## src/rtl/dmem_port_arbiter.sv

```systemverilog
// Shares the single-ported data memory between the MEM stage and a debug port.
// CPU has priority; a pending debug request loses at most MAX_WAIT cycles.
module dmem_port_arbiter #(
    parameter int AW       = 8,
    parameter int DW       = 16,
    parameter int MAX_WAIT = 4
) (
    input  logic          clock,
    input  logic          rst_n,
    input  logic          cpu_req,
    input  logic          cpu_we,
    input  logic [AW-1:0] cpu_addr,
    input  logic [DW-1:0] cpu_wdata,
    output logic [DW-1:0] cpu_rdata,
    output logic          cpu_stall,
    input  logic          dbg_req,
    input  logic          dbg_we,
    input  logic [AW-1:0] dbg_addr,
    input  logic [DW-1:0] dbg_wdata,
    output logic [DW-1:0] dbg_rdata,
    output logic          dbg_ack,
    output logic [AW-1:0] mem_address,
    output logic          mem_we,
    output logic [DW-1:0] mem_data,
    input  logic [DW-1:0] mem_q
);

    localparam logic [3:0] MW = 4'(MAX_WAIT);

    typedef enum logic {
        IDLE,
        DBG_ACK
    } state_t;

    state_t          state_q, state_d;
    logic [3:0]      wait_cnt_q, wait_cnt_d;
    logic            dbg_ack_q, dbg_ack_d;
    logic [DW-1:0]   dbg_rdata_q, dbg_rdata_d;
    logic            dbg_grant;

    // Grant is gated by rst_n so a reset mid-access drops mem_we at once.
    always_comb begin
        dbg_grant = rst_n && (state_q == IDLE) && dbg_req &&
                    (!cpu_req || (wait_cnt_q == MW));
    end

    always_comb begin
        mem_address = cpu_addr;
        mem_data    = cpu_wdata;
        mem_we      = cpu_req && cpu_we;
        if (dbg_grant) begin
            mem_address = dbg_addr;
            mem_data    = dbg_wdata;
            mem_we      = dbg_we;
        end
        if (!rst_n) begin
            mem_we = 1'b0;
        end
    end

    assign cpu_rdata = mem_q;
    assign cpu_stall = cpu_req && dbg_grant;
    assign dbg_ack   = dbg_ack_q;
    assign dbg_rdata = dbg_rdata_q;

    always_comb begin
        state_d     = state_q;
        wait_cnt_d  = wait_cnt_q;
        dbg_ack_d   = 1'b0;
        dbg_rdata_d = dbg_rdata_q;
        unique case (state_q)
            IDLE: begin
                if (dbg_grant) begin
                    state_d     = DBG_ACK;
                    dbg_ack_d   = 1'b1;
                    dbg_rdata_d = mem_q;
                    wait_cnt_d  = 4'd0;
                end else if (dbg_req) begin
                    if (wait_cnt_q < MW) begin
                        wait_cnt_d = wait_cnt_q + 4'd1;
                    end
                end else begin
                    wait_cnt_d = 4'd0;
                end
            end
            DBG_ACK: begin
                state_d = IDLE;
            end
            default: begin
                state_d = IDLE;
            end
        endcase
    end

    always_ff @(posedge clock or negedge rst_n) begin
        if (!rst_n) begin
            state_q     <= IDLE;
            wait_cnt_q  <= 4'd0;
            dbg_ack_q   <= 1'b0;
            dbg_rdata_q <= '0;
        end else begin
            state_q     <= state_d;
            wait_cnt_q  <= wait_cnt_d;
            dbg_ack_q   <= dbg_ack_d;
            dbg_rdata_q <= dbg_rdata_d;
        end
    end

endmodule

```

## config.mk

```make
export PLATFORM = asap7
export DESIGN_NAME = dmem_port_arbiter
export DESIGN_NICKNAME = d
export VERILOG_FILES = /design/src/rtl/dmem_port_arbiter.sv
export SDC_FILE = /design/constraint.sdc
export NUM_CORES = 1
export LEC_CHECK = 0
export BUFFER_PORTS_ARGS = -buffer_cell BUFx2_ASAP7_75t_R
export CORE_MARGIN = 1.5
export CORE_UTILIZATION = 38
export CORNER = WC
export DETAILED_ROUTE_END_ITERATION = 12
export GPL_TIMING_DRIVEN = 0
export HOLD_SLACK_MARGIN = 10.0
export PLACE_DENSITY = 0.79
export SETUP_SLACK_MARGIN = 5.0
export SYNTH_ARGS = -nofsm -noshare
export SYNTH_HDL_FRONTEND = slang
export SYNTH_SLANG_ARGS = --single-unit
```

## constraint.sdc

```tcl
# times in ps, capacitances in fF
create_clock -name clock -period 310 [get_ports clock]
set_clock_uncertainty 20 [all_clocks]
set_input_delay 31 -clock clock [delete_from_list [all_inputs] [get_ports clock]]
set_output_delay 31 -clock clock [all_outputs]
set_load 5 [all_outputs]
```

==> results of run 1 <==
## worst max path at each step
stage	end	slack, ps
6_report	mem_data[6]	-154
5_1_grt	mem_address[2]	-168
4_1_cts	mem_we	-155
3_5_place_dp	mem_data[11]	-111
3_3_place_gp	mem_data[10]	-106
2_1_floorplan	mem_address[2]	-57
## per-stage QoR
step           setup WS (ps)  power (mW)
6_report                -154       0.243
5_1_grt                 -168       0.251
4_1_cts                 -155       0.242
3_5_place_dp            -111       0.186
3_3_place_gp            -106       0.185
2_1_floorplan          -57.1       0.147
## area by class of cell
cell class / count / area (um2) / share of cell area (%)
inverters: 24 / 1.12 / 2.80
plain buffers: 29 / 2.60 / 6.47
flip-flops and latches: 21 / 7.96 / 19.9
clock buffers: 4 / 0.423 / 1.05
well taps: 54 / 1.57 / 3.93
tie cells: 21 / 0.919 / 2.29
multi-input cells: 105 / 10.4 / 25.9
repair buffers: 179 / 15.1 / 37.7
## routing by layer
metal,GRT usage (%),part of all wire [%],up-vias
M3,15.9,43,209
M1,-,-,975
M6,0,0,0
M2,18.1,35,1261
M7,0,0,-
M4,4.46,16,55
M5,3.00,6.1,0
## repair_timing
action	4_1_cts	5_1_grt
endpoints found under the hold margin	40	0
pin swaps	3	5
endpoints found under the setup margin	48	48
gates resized for setup	88	7
setup buffers	13	2
cloned	1	0
hold buffers	35	0
## state kept, by name, summed over array words and instances (netlist names)
name and cells:
wait_cnt_q 4, dbg_rdata 16, dbg_ack 1
## worst min-delay path, delay by kind of cell
kind	cells	cell delay (ps)
buf+inv	3	138
## cell families (layout without fill, tap and decap cells)
family | count (synthesis) | count (layout) | share of synthesized area [%]
compound gates | 50 | 50 | 24.2
flops | 21 | 21 | 36.5
other cells | 1 | 21 | 0.201
buf+inv | 53 | 236 | 16.2
simple gates | 55 | 55 | 22.9
## report_power, final
group	internal, mW	switching, mW	leakage [nW]
Combinational	0.0668	0.0718	440
Clock	0.0184	0.0198	7.07
Sequential	0.0624	0.00330	46.3
Total	0.148	0.0948	493
## synthesized netlist by cell type
| master | n | area (um2) |
|---|---|---|
| AND3x1 | 44 | 3.85 |
| AO21x2 | 38 | 3.88 |
| INVx1 | 24 | 1.05 |
| DFFASRHQNx1 | 21 | 7.96 |
| BUFx2 | 20 | 1.46 |
| AO21x1 | 6 | 0.525 |
| BUFx3 | 5 | 0.437 |
| AND2x2 | 4 | 0.350 |
| BUFx6f | 4 | 0.583 |
| AND4x1 | 2 | 0.204 |
| AO22x2 | 2 | 0.292 |
| AND3x2 | 1 | 0.102 |
| AO31x2 | 1 | 0.233 |
| AO32x1 | 1 | 0.117 |
| AOI21x1 | 1 | 0.117 |
| NAND2x1 | 1 | 0.0875 |
| NAND2x2 | 1 | 0.146 |
| NOR3x1 | 1 | 0.160 |
| OA21x2 | 1 | 0.102 |
| OR2x2 | 1 | 0.0875 |
| TIEHIx1 | 1 | 0.0437 |
==> summary.txt, run 1 <==
Status
  • Status: finished with violations
  • Failing checks: setup timing

Floorplanning
  • Chip height: 10.6 um
  • Ports: 129
  • FP Rows: 27
  • Core area: 54.7 um2
  • Initial core utilization: 39.8%
  • Die area: 112 um2
  • Die width: 10.6 um

Clocking
  • CTS Buf Count: 3
  • CTS sink cnt: 21
  • Htree depth: 1
  • CTS clk-pin slew, worst paths: 59 ps
  • Maximum clock path buffer count: 2
  • Worst-Skew Late Latency: 70 ps
  • Root buf cell: BUFx2
  • CTS tree: done

Setup path
  • Critical path, cell by cell: AND2x2, AO31x2, BUFx4f, AND3x1, AO21x2, BUFx6f
  • Worst Path Buf+Inv: 2
  • Worst setup SP type: flip-flop
  • Critical path's largest stage delay: 107 ps
  • Critical path depth: 6
  • Critical path fanouts, max: 10
  • CP Capture Type: primary output
  • Master of the slowest instance on the critical path: DFFASRHQNx1
  • R2R cell count: 7
  • Delay-heaviest family, CP: flip-flops
  • Reg2reg setup slack: -108 ps
  • Critical path origin: wait_cnt_q[0]$_DFFE_PN0P_
  • CP Class: reg -> out
  • Critical R2R Launch: wait_cnt_q[0]$_DFFE_PN0P_
  • Required @ worst endpoint: 259 ps
  • Worst Path Arrival: 413 ps
  • Reg-to-Reg End: dbg_rdata[11]$_DFFE_PN0P_

Power and ir drop
  • Power Dens Cells: 6060 nW/um2
  • Worst vdd ir: 1650 uV
  • Static leakage: 493 nW

Final layout
  • Area Growth Syn to Fin: 84.1%
  • Diodes inserted: 0
  • Layout cell share with drive strength beyond 1: 69.2%
  • Number of fill cells: 288
  • Most common cell after layout, fill and taps aside: BUFx2
  • Design area: 40.1 um2
  • Fin nets: 454
  • Final Non-Filler Cells: 437
  • Post-layout util: 73.3%
  • Commonest cells after routing, fill and taps aside: BUFx2 (171), AND3x1 (43), AO21x2 (38), BUFx6f (33)

STA
  • Final worst-path cycle share: 150%
  • Peak Freq: 2150 MHz
  • Final setup vio count: 48
  • Fin. max-slew vios: 0
  • Final Worst Setup Slack: -154 ps
  • Worst hold slack: 17.4 ps
  • Post-route minimum period: 464 ps
  • Hold Violations, Final: 0
  • Setup TNS: -5770 ps
  • Rel. slew slack: 56.0%
  • RSZ-0062 raised after global routing: yes
  • Actual slew at the worst max-slew pin: 141 ps

Synthesis
  • Flops & latches, synth: 21
  • Synth unique cells: 21
  • Syn Std Cell Area: 21.8 um2
  • Register area share after synthesis: 36.5%
  • Synth Instances: 180
  • Ys Warns: 1
  • Syn Area/Cell: 0.121 um2

Drt
  • Via count: 2500
  • Initial drt markers: 34
  • DRT Wirelength: 793 um
  • Wire length on M4: 124 um
  • # DRC: 0
  • WL M2: 279 um
  • Remaining antenna violation count: 0
  • Avg Vias per Cell: 5.72
  • WL/cell: 1.81 um
  • M3 Wirelength: 341 um
  • First-pass DRT Iterations: 4

Hold path
  • Class of the tightest hold or removal check: in -> async

GRT
  • Gr ovfl total: 0
  • Vias in the first global route: 2421
  • Largest net degree at the start of global routing: 22
  • First-pass GRT wire length: 1220 um
  • Total track usage: 8.47%

Flow run
  • Max cap viols: 0

Placed design
  • Placed inst area: 33.7 um2
  • Inst Count DP: 382
  • GPL Wtd Cong: 0.535
  • Hpwl dp: 581 um
  • I/O Buffers: 128
Power figures use the tool's default switching activity.
==> run 2, diff against run 1 <==
--- a/config.mk
+++ b/config.mk
@@ -12,7 +12,7 @@
 export DETAILED_ROUTE_END_ITERATION = 12
 export GPL_TIMING_DRIVEN = 0
 export HOLD_SLACK_MARGIN = 10.0
-export PLACE_DENSITY = 0.79
+export PLACE_DENSITY = 0.82
 export SETUP_SLACK_MARGIN = 5.0
 export SYNTH_ARGS = -nofsm -noshare
 export SYNTH_HDL_FRONTEND = slang
==> summary.txt, run 2 (synthesized netlist as in run 1, its figures left out) <==
Status
  • Status: finished with violations
  • Failing checks: setup timing

Final layout
  • Most common cell after layout, fill and taps aside: BUFx2
  • Fin nets: 454 (unchanged)
  • Design area: 40.2 um2 (+0.33%)
  • Diodes inserted: 0 (unchanged)
  • Area Growth Syn to Fin: 84.7%
  • Commonest cells after routing, fill and taps aside: BUFx2 (169), AND3x1 (43), AO21x2 (38), BUFx6f (35), INVx1 (22)
  • Layout cell share with drive strength beyond 1: 68.9% (-0.26 points)
  • Max reg flops: 16 (unchanged)

Floorplanning
  • Ports: 129 (unchanged)
  • Core area: 54.7 um2 (unchanged)
  • Die area: 112 um2 (unchanged)
  • Die width: 10.6 um (unchanged)
  • Chip height: 10.6 um (unchanged)
  • FP Rows: 27 (unchanged)
  • Initial core utilization: 39.8% (unchanged)

Drt
  • WL/cell: 1.77 um (-2.6%)
  • First-pass DRT Iterations: 4 (unchanged)
  • Wire length on M4: 112 um (-9.7%)
  • WL M2: 277 um (-0.72%)
  • Remaining antenna violation count: 0 (unchanged)
  • M3 Wirelength: 323 um (-5.3%)
  • Avg Vias per Cell: 5.69 (-0.60%)
  • Via count: 2485 (-0.60%)
  • DRT Wirelength: 772 um (-2.6%)
  • Initial drt markers: 68 (+100%)
  • # DRC: 0 (unchanged)

STA
  • Hold Violations, Final: 0 (unchanged)
  • Setup TNS: -5852 ps (-81.8 ps)
  • Final setup vio count: 48 (unchanged)
  • Actual slew at the worst max-slew pin: 141 ps (-0.225 ps)
  • RSZ-0062 raised after global routing: yes
  • Post-route minimum period: 473 ps (+8.52 ps)
  • Final Worst Setup Slack: -163 ps (-8.52 ps)
  • Final worst-path cycle share: 152% (+2.7 points)
  • Peak Freq: 2120 MHz (-1.8%)
  • Rel. slew slack: 56.0% (+0.070 points)
  • Fin. max-slew vios: 0 (unchanged)

Setup path
  • Required @ worst endpoint: 259 ps (about the same)
  • CP Class: reg -> out
  • Worst Path Arrival: 422 ps (+9 ps)
  • Worst setup SP type: flip-flop
  • Critical path fanouts, max: 10 (unchanged)
  • CP Capture Type: primary output

Placed design
  • Hpwl dp: 578 um (-0.52%)
  • GPL Wtd Cong: 0.532 (-0.41%)
  • Placed inst area: 33.7 um2 (unchanged)
  • I/O Buffers: 128 (unchanged)

GRT
  • Total track usage: 8.09% (-0.38 points)
  • Largest net degree at the start of global routing: 22 (unchanged)
  • Vias in the first global route: 2394 (-1.1%)
  • First-pass GRT wire length: 1170 um (-3.9%)
  • Gr ovfl total: 0 (unchanged)

Clocking
  • CTS sink cnt: 21 (unchanged)
  • Worst-Skew Late Latency: 69 ps (about the same)
  • Root buf cell: BUFx2
  • CTS tree: done
  • Htree depth: 1 (unchanged)
  • Maximum clock path buffer count: 2 (unchanged)
  • CTS clk-pin slew, worst paths: 55 ps (-4 ps)
  • CTS Buf Count: 3 (unchanged)

Power and ir drop
  • Static leakage: 498 nW (+1.0%)
  • Power Dens Cells: 6020 nW/um2 (-0.67%)
  • Worst vdd ir: 1710 uV (+3.4%)

Flow run
  • Max cap viols: 0 (unchanged)

Hold path
  • Class of the tightest hold or removal check: in -> reg
run 2: cell types whose count changed in the layout (fill, tap and decap cells not counted):
| cell | before | now |
|---|---|---|
| INVx2 | 2 | 1 |
| BUFx2 | 171 | 169 |
| INVx1 | 21 | 22 |
| BUFx6f | 33 | 35 |
run 2: worst paths after layout:
kind / start / end / slack, ps / depth (start not counted)
max: wait_cnt_q[0]$_DFFE_PN0P_ / mem_data[8] / -163 / 6
max in group asynchronous: rst_n / dbg_rdata[2]$_DFFE_PN0P_ / 202 / 3
min reg2reg: dbg_rdata[1]$_DFFE_PN0P_ / dbg_rdata[1]$_DFFE_PN0P_ / 80 / 2
max reg2reg: wait_cnt_q[0]$_DFFE_PN0P_ / dbg_rdata[9]$_DFFE_PN0P_ / -104 / 7
min in group asynchronous: rst_n / dbg_rdata[5]$_DFFE_PN0P_ / 22 / 3
min: rst_n / wait_cnt_q[1]$_DFFE_PN0P_ / 13 / 4
run 2: stage by stage:
stage          power, mW  setup WS [ps]  instances  hold WS [ps]  util (%)
3_5_place_dp       0.186           -113        382          48.2      61.6
2_1_floorplan      0.147          -57.1        200         -17.2         -
3_3_place_gp       0.185           -109        382          46.3      61.6
4_1_cts            0.242           -168        436          18.8      72.7
5_1_grt            0.250           -179        437          12.1      73.5
6_report           0.242           -163        437          12.6      73.5
run 2: report_power, final:
part	internal [mW]	switching, mW
clock network	0.0184	0.0192
registers	0.0624	0.00339
logic	0.0668	0.0714
run 2: timing repair:
item / CTS / global route
pin swaps: 5 / 9
setup buffers: 16 / 3
resized for setup: 83 / 16
hold buffers: 35 / 1
setup endpoints to repair: 48 / 48
hold endpoints to repair: 40 / 1
run 2: area by class of cell:
type | instances | area, um2
timing repair buffer | 180 | 15.4
fill | 275 | 14.5
multi-input combinational | 105 | 10.4
sequential | 21 | 7.96
buffer | 28 | 2.52
tap | 54 | 1.57
inverter | 24 | 1.11
tie | 21 | 0.919
clock buffer | 4 | 0.423
run 2: layer usage:
layer  GRT usage [%]  share of wire (%)
M7                 0                  0
M6                 0                  0
M5              3.64                7.6
M4              3.92                 15
M3              14.8                 42
M2              17.3                 36
run 2: critical path, stage by stage (launching register included):
cell and delay, ps:
DFFASRHQNx1 103, AND2x2 39, AO31x2 56, NAND2x2 38, BUFx6f 41, AO21x2 41, BUFx6f 31
==> run 3, diff against run 2 <==
--- a/config.mk
+++ b/config.mk
@@ -6,13 +6,14 @@
 export NUM_CORES = 1
 export LEC_CHECK = 0
 export BUFFER_PORTS_ARGS = -buffer_cell BUFx2_ASAP7_75t_R
+export CORE_ASPECT_RATIO = 1.4
 export CORE_MARGIN = 1.5
-export CORE_UTILIZATION = 38
+export CORE_UTILIZATION = 46
 export CORNER = WC
 export DETAILED_ROUTE_END_ITERATION = 12
 export GPL_TIMING_DRIVEN = 0
 export HOLD_SLACK_MARGIN = 10.0
-export PLACE_DENSITY = 0.82
+export PLACE_DENSITY = 0.92
 export SETUP_SLACK_MARGIN = 5.0
 export SYNTH_ARGS = -nofsm -noshare
 export SYNTH_HDL_FRONTEND = slang
==> constraint.sdc (replaced) <==
# times in ps, capacitances in fF
create_clock -name clock -period 580 [get_ports clock]
set_clock_uncertainty 20 [all_clocks]
set_input_delay 58 -clock clock [delete_from_list [all_inputs] [get_ports clock]]
set_output_delay 58 -clock clock [all_outputs]
set_load 5 [all_outputs]
==> summary.txt, run 3 (synthesized netlist as in run 1, its figures left out) <==
Floorplanning
  • Die area: 98.2 um2 (-12%)
  • FP Rows: 29 (+7.4%)
  • Initial core utilization: 48.1% (+8.3 points)
  • Ports: 129 (unchanged)
  • Chip height: 11.1 um (+5.4%)
  • Core area: 45.2 um2 (-17%)
  • Die width: 8.82 um (-17%)

Power and ir drop
  • Worst vdd ir: 2200 uV (+29%)
  • Power Dens Cells: 3310 nW/um2 (-45%)
  • Static leakage: 376 nW (-24%)

Final layout
  • Most common cell after layout, fill and taps aside: BUFx2
  • Design area: 34.6 um2 (-14%)
  • Max reg flops: 16 (unchanged)
  • Final Non-Filler Cells: 398 (-8.9%)
  • Area Growth Syn to Fin: 58.6%
  • Fin nets: 411 (-9.5%)
  • Commonest cells after routing, fill and taps aside: BUFx2 (160), AND3x1 (44), AO21x2 (38), INVx1 (24)
  • Number of fill cells: 269 (-2.2%)
  • Layout cell share with drive strength beyond 1: 64.1% (-4.8 points)
  • Diodes inserted: 0 (unchanged)

STA
  • Post-route minimum period: 533 ps
  • Hold Violations, Final: 0 (unchanged)
  • Worst hold slack: 12.8 ps (+0.132 ps)
  • Rel. slew slack: 63.1% (+7.1 points)
  • Final Worst Setup Slack: 47.4 ps (+210 ps)
  • Setup TNS: 0 ps (+5852 ps)
  • Peak Freq: 1880 MHz
  • Final setup vio count: 0 (-100%)
  • Final worst-path cycle share: 91.8%
  • Fin. max-slew vios: 0 (unchanged)
  • RSZ-0062 raised after global routing: no
  • Actual slew at the worst max-slew pin: 118 ps (-22.6 ps)

Clocking
  • CTS resizes: 0 (-100%)
  • CTS sink cnt: 21 (unchanged)
  • Htree depth: 1 (unchanged)
  • Worst-Skew Late Latency: 68 ps (about the same)
  • CTS tree: done
  • CTS Buf Count: 3 (unchanged)
  • CTS clk-pin slew, worst paths: 51 ps (-4 ps)
  • Setup Fix Bufs, Post-CTS: 0 (-16)
  • Maximum clock path buffer count: 2 (unchanged)
  • Root buf cell: BUFx2

Status
  • Status: finished, final reports clean

Hold path
  • Cells on Worst Hold Path: 3 (-1)
  • Worst Hold Endpoint: dbg_rdata[0]$_DFFE_PN0P_
  • Class of the tightest hold or removal check: in -> reg
  • Min-delay src: mem_q[0]

Placed design
  • Hpwl dp: 594 um (+2.8%)
  • Placed inst area: 33.7 um2 (unchanged)
  • I/O Buffers: 128 (unchanged)
  • Inst Count DP: 386 (+1.0%)
  • GPL Wtd Cong: 0.542 (+1.8%)
  • Post-place setup slack: 103 ps (+216 ps)

Drt
  • Initial drt markers: 50 (-26%)
  • First-pass DRT Iterations: 3 (-1)
  • # DRC: 0 (unchanged)
  • Via count: 2224 (-11%)
  • WL/cell: 1.73 um (-2.1%)
  • DRT Wirelength: 688 um (-11%)
  • Remaining antenna violation count: 0 (unchanged)
  • Avg Vias per Cell: 5.59 (-1.7%)

Setup path
  • CP Class: reg -> out
  • CP Capture Type: primary output
  • Critical path fanouts, max: 10 (unchanged)
  • Worst setup SP type: flip-flop
  • Worst Path Arrival: 455 ps (+33 ps)
  • Reg2reg setup slack: 188 ps (+292 ps)
  • Critical R2R Launch: wait_cnt_q[0]$_DFFE_PN0P_
  • R2R cell count: 5 (-2)
  • Required @ worst endpoint: 502 ps (+243 ps)
  • Reg-to-Reg End: dbg_rdata[8]$_DFFE_PN0P_

GRT
  • Vias in the first global route: 2266 (-5.3%)
  • Gr ovfl total: 0 (unchanged)
  • Total track usage: 8.27% (+0.17 points)
  • Largest net degree at the start of global routing: 19 (-14%)
  • First-pass GRT wire length: 1060 um (-9.6%)

Flow run
  • Max cap viols: 0 (unchanged)
## run 3: cell types whose count changed in the layout (fill, tap and decap cells not counted), sizes merged
cell  delta
BUF     -43
## run 3: worst max path at each step
stage | startpoint | end | slack, ps | cells after the start
final | wait_cnt_q[0]$_DFFE_PN0P_ | mem_data[2] | 47 | 6
after floorplan | wait_cnt_q[0]$_DFFE_PN0P_ | mem_address[2] | 181 | 5
after detailed placement | rst_n | mem_address[6] | 103 | 6
after global routing | wait_cnt_q[0]$_DFFE_PN0P_ | mem_address[7] | 32 | 6
after CTS | wait_cnt_q[0]$_DFFE_PN0P_ | mem_address[5] | 46 | 6
after global placement | rst_n | mem_we | 105 | 6
## run 3: worst max-delay path, stage by stage, from the launching register on
cell,delay [ps]
DFFASRHQNx1,122
AND2x2,49
AO31x2,46
NAND2x2,50
BUFx6f,45
AO21x2,33
BUFx2,41
## run 3: repair_timing
action,4_1_cts,5_1_grt
endpoints found under the setup margin,0,0
hold buffers,3,5
hold endpoints to repair,21,5
## run 3: where the power goes
group / total (mW) / leakage [nW] / switching [mW] / internal [mW]
clock: 0.0150 / 3.77 / 0.00953 / 0.00547
sequential: 0.0355 / 46.3 / 0.00211 / 0.0334
combinational: 0.0637 / 326 / 0.0356 / 0.0277
total: 0.114 / 376 / 0.0473 / 0.0666
## run 3: routing by layer
layer	wire [um]	GRT usage, %	share of wire (%)	up-vias
M1	-	-	-	889
M2	192	14.8	28	1072
M3	333	17.0	48	183
M4	78	2.72	11	80
M5	84	5.84	12	0
M6	0	0	0	0
M7	0	0	0	-
## run 3: per-stage QoR
step           utilization [%]  total power [mW]
2_1_floorplan                -            0.0785
3_3_place_gp              74.4            0.0988
3_5_place_dp              74.4            0.0995
4_1_cts                   75.6             0.114
5_1_grt                   76.4             0.119
6_report                  76.4             0.114
## run 3: area by class of cell
class | count | area, um2 | share of cell area, %
buffer | 29 | 2.48 | 7.17
timing repair buffer | 136 | 9.91 | 28.7
clock buffer | 4 | 0.292 | 0.844
inverter | 24 | 1.05 | 3.04
tie | 21 | 0.919 | 2.66
tap | 58 | 1.69 | 4.89
multi-input combinational | 105 | 10.2 | 29.7
sequential | 21 | 7.96 | 23.0
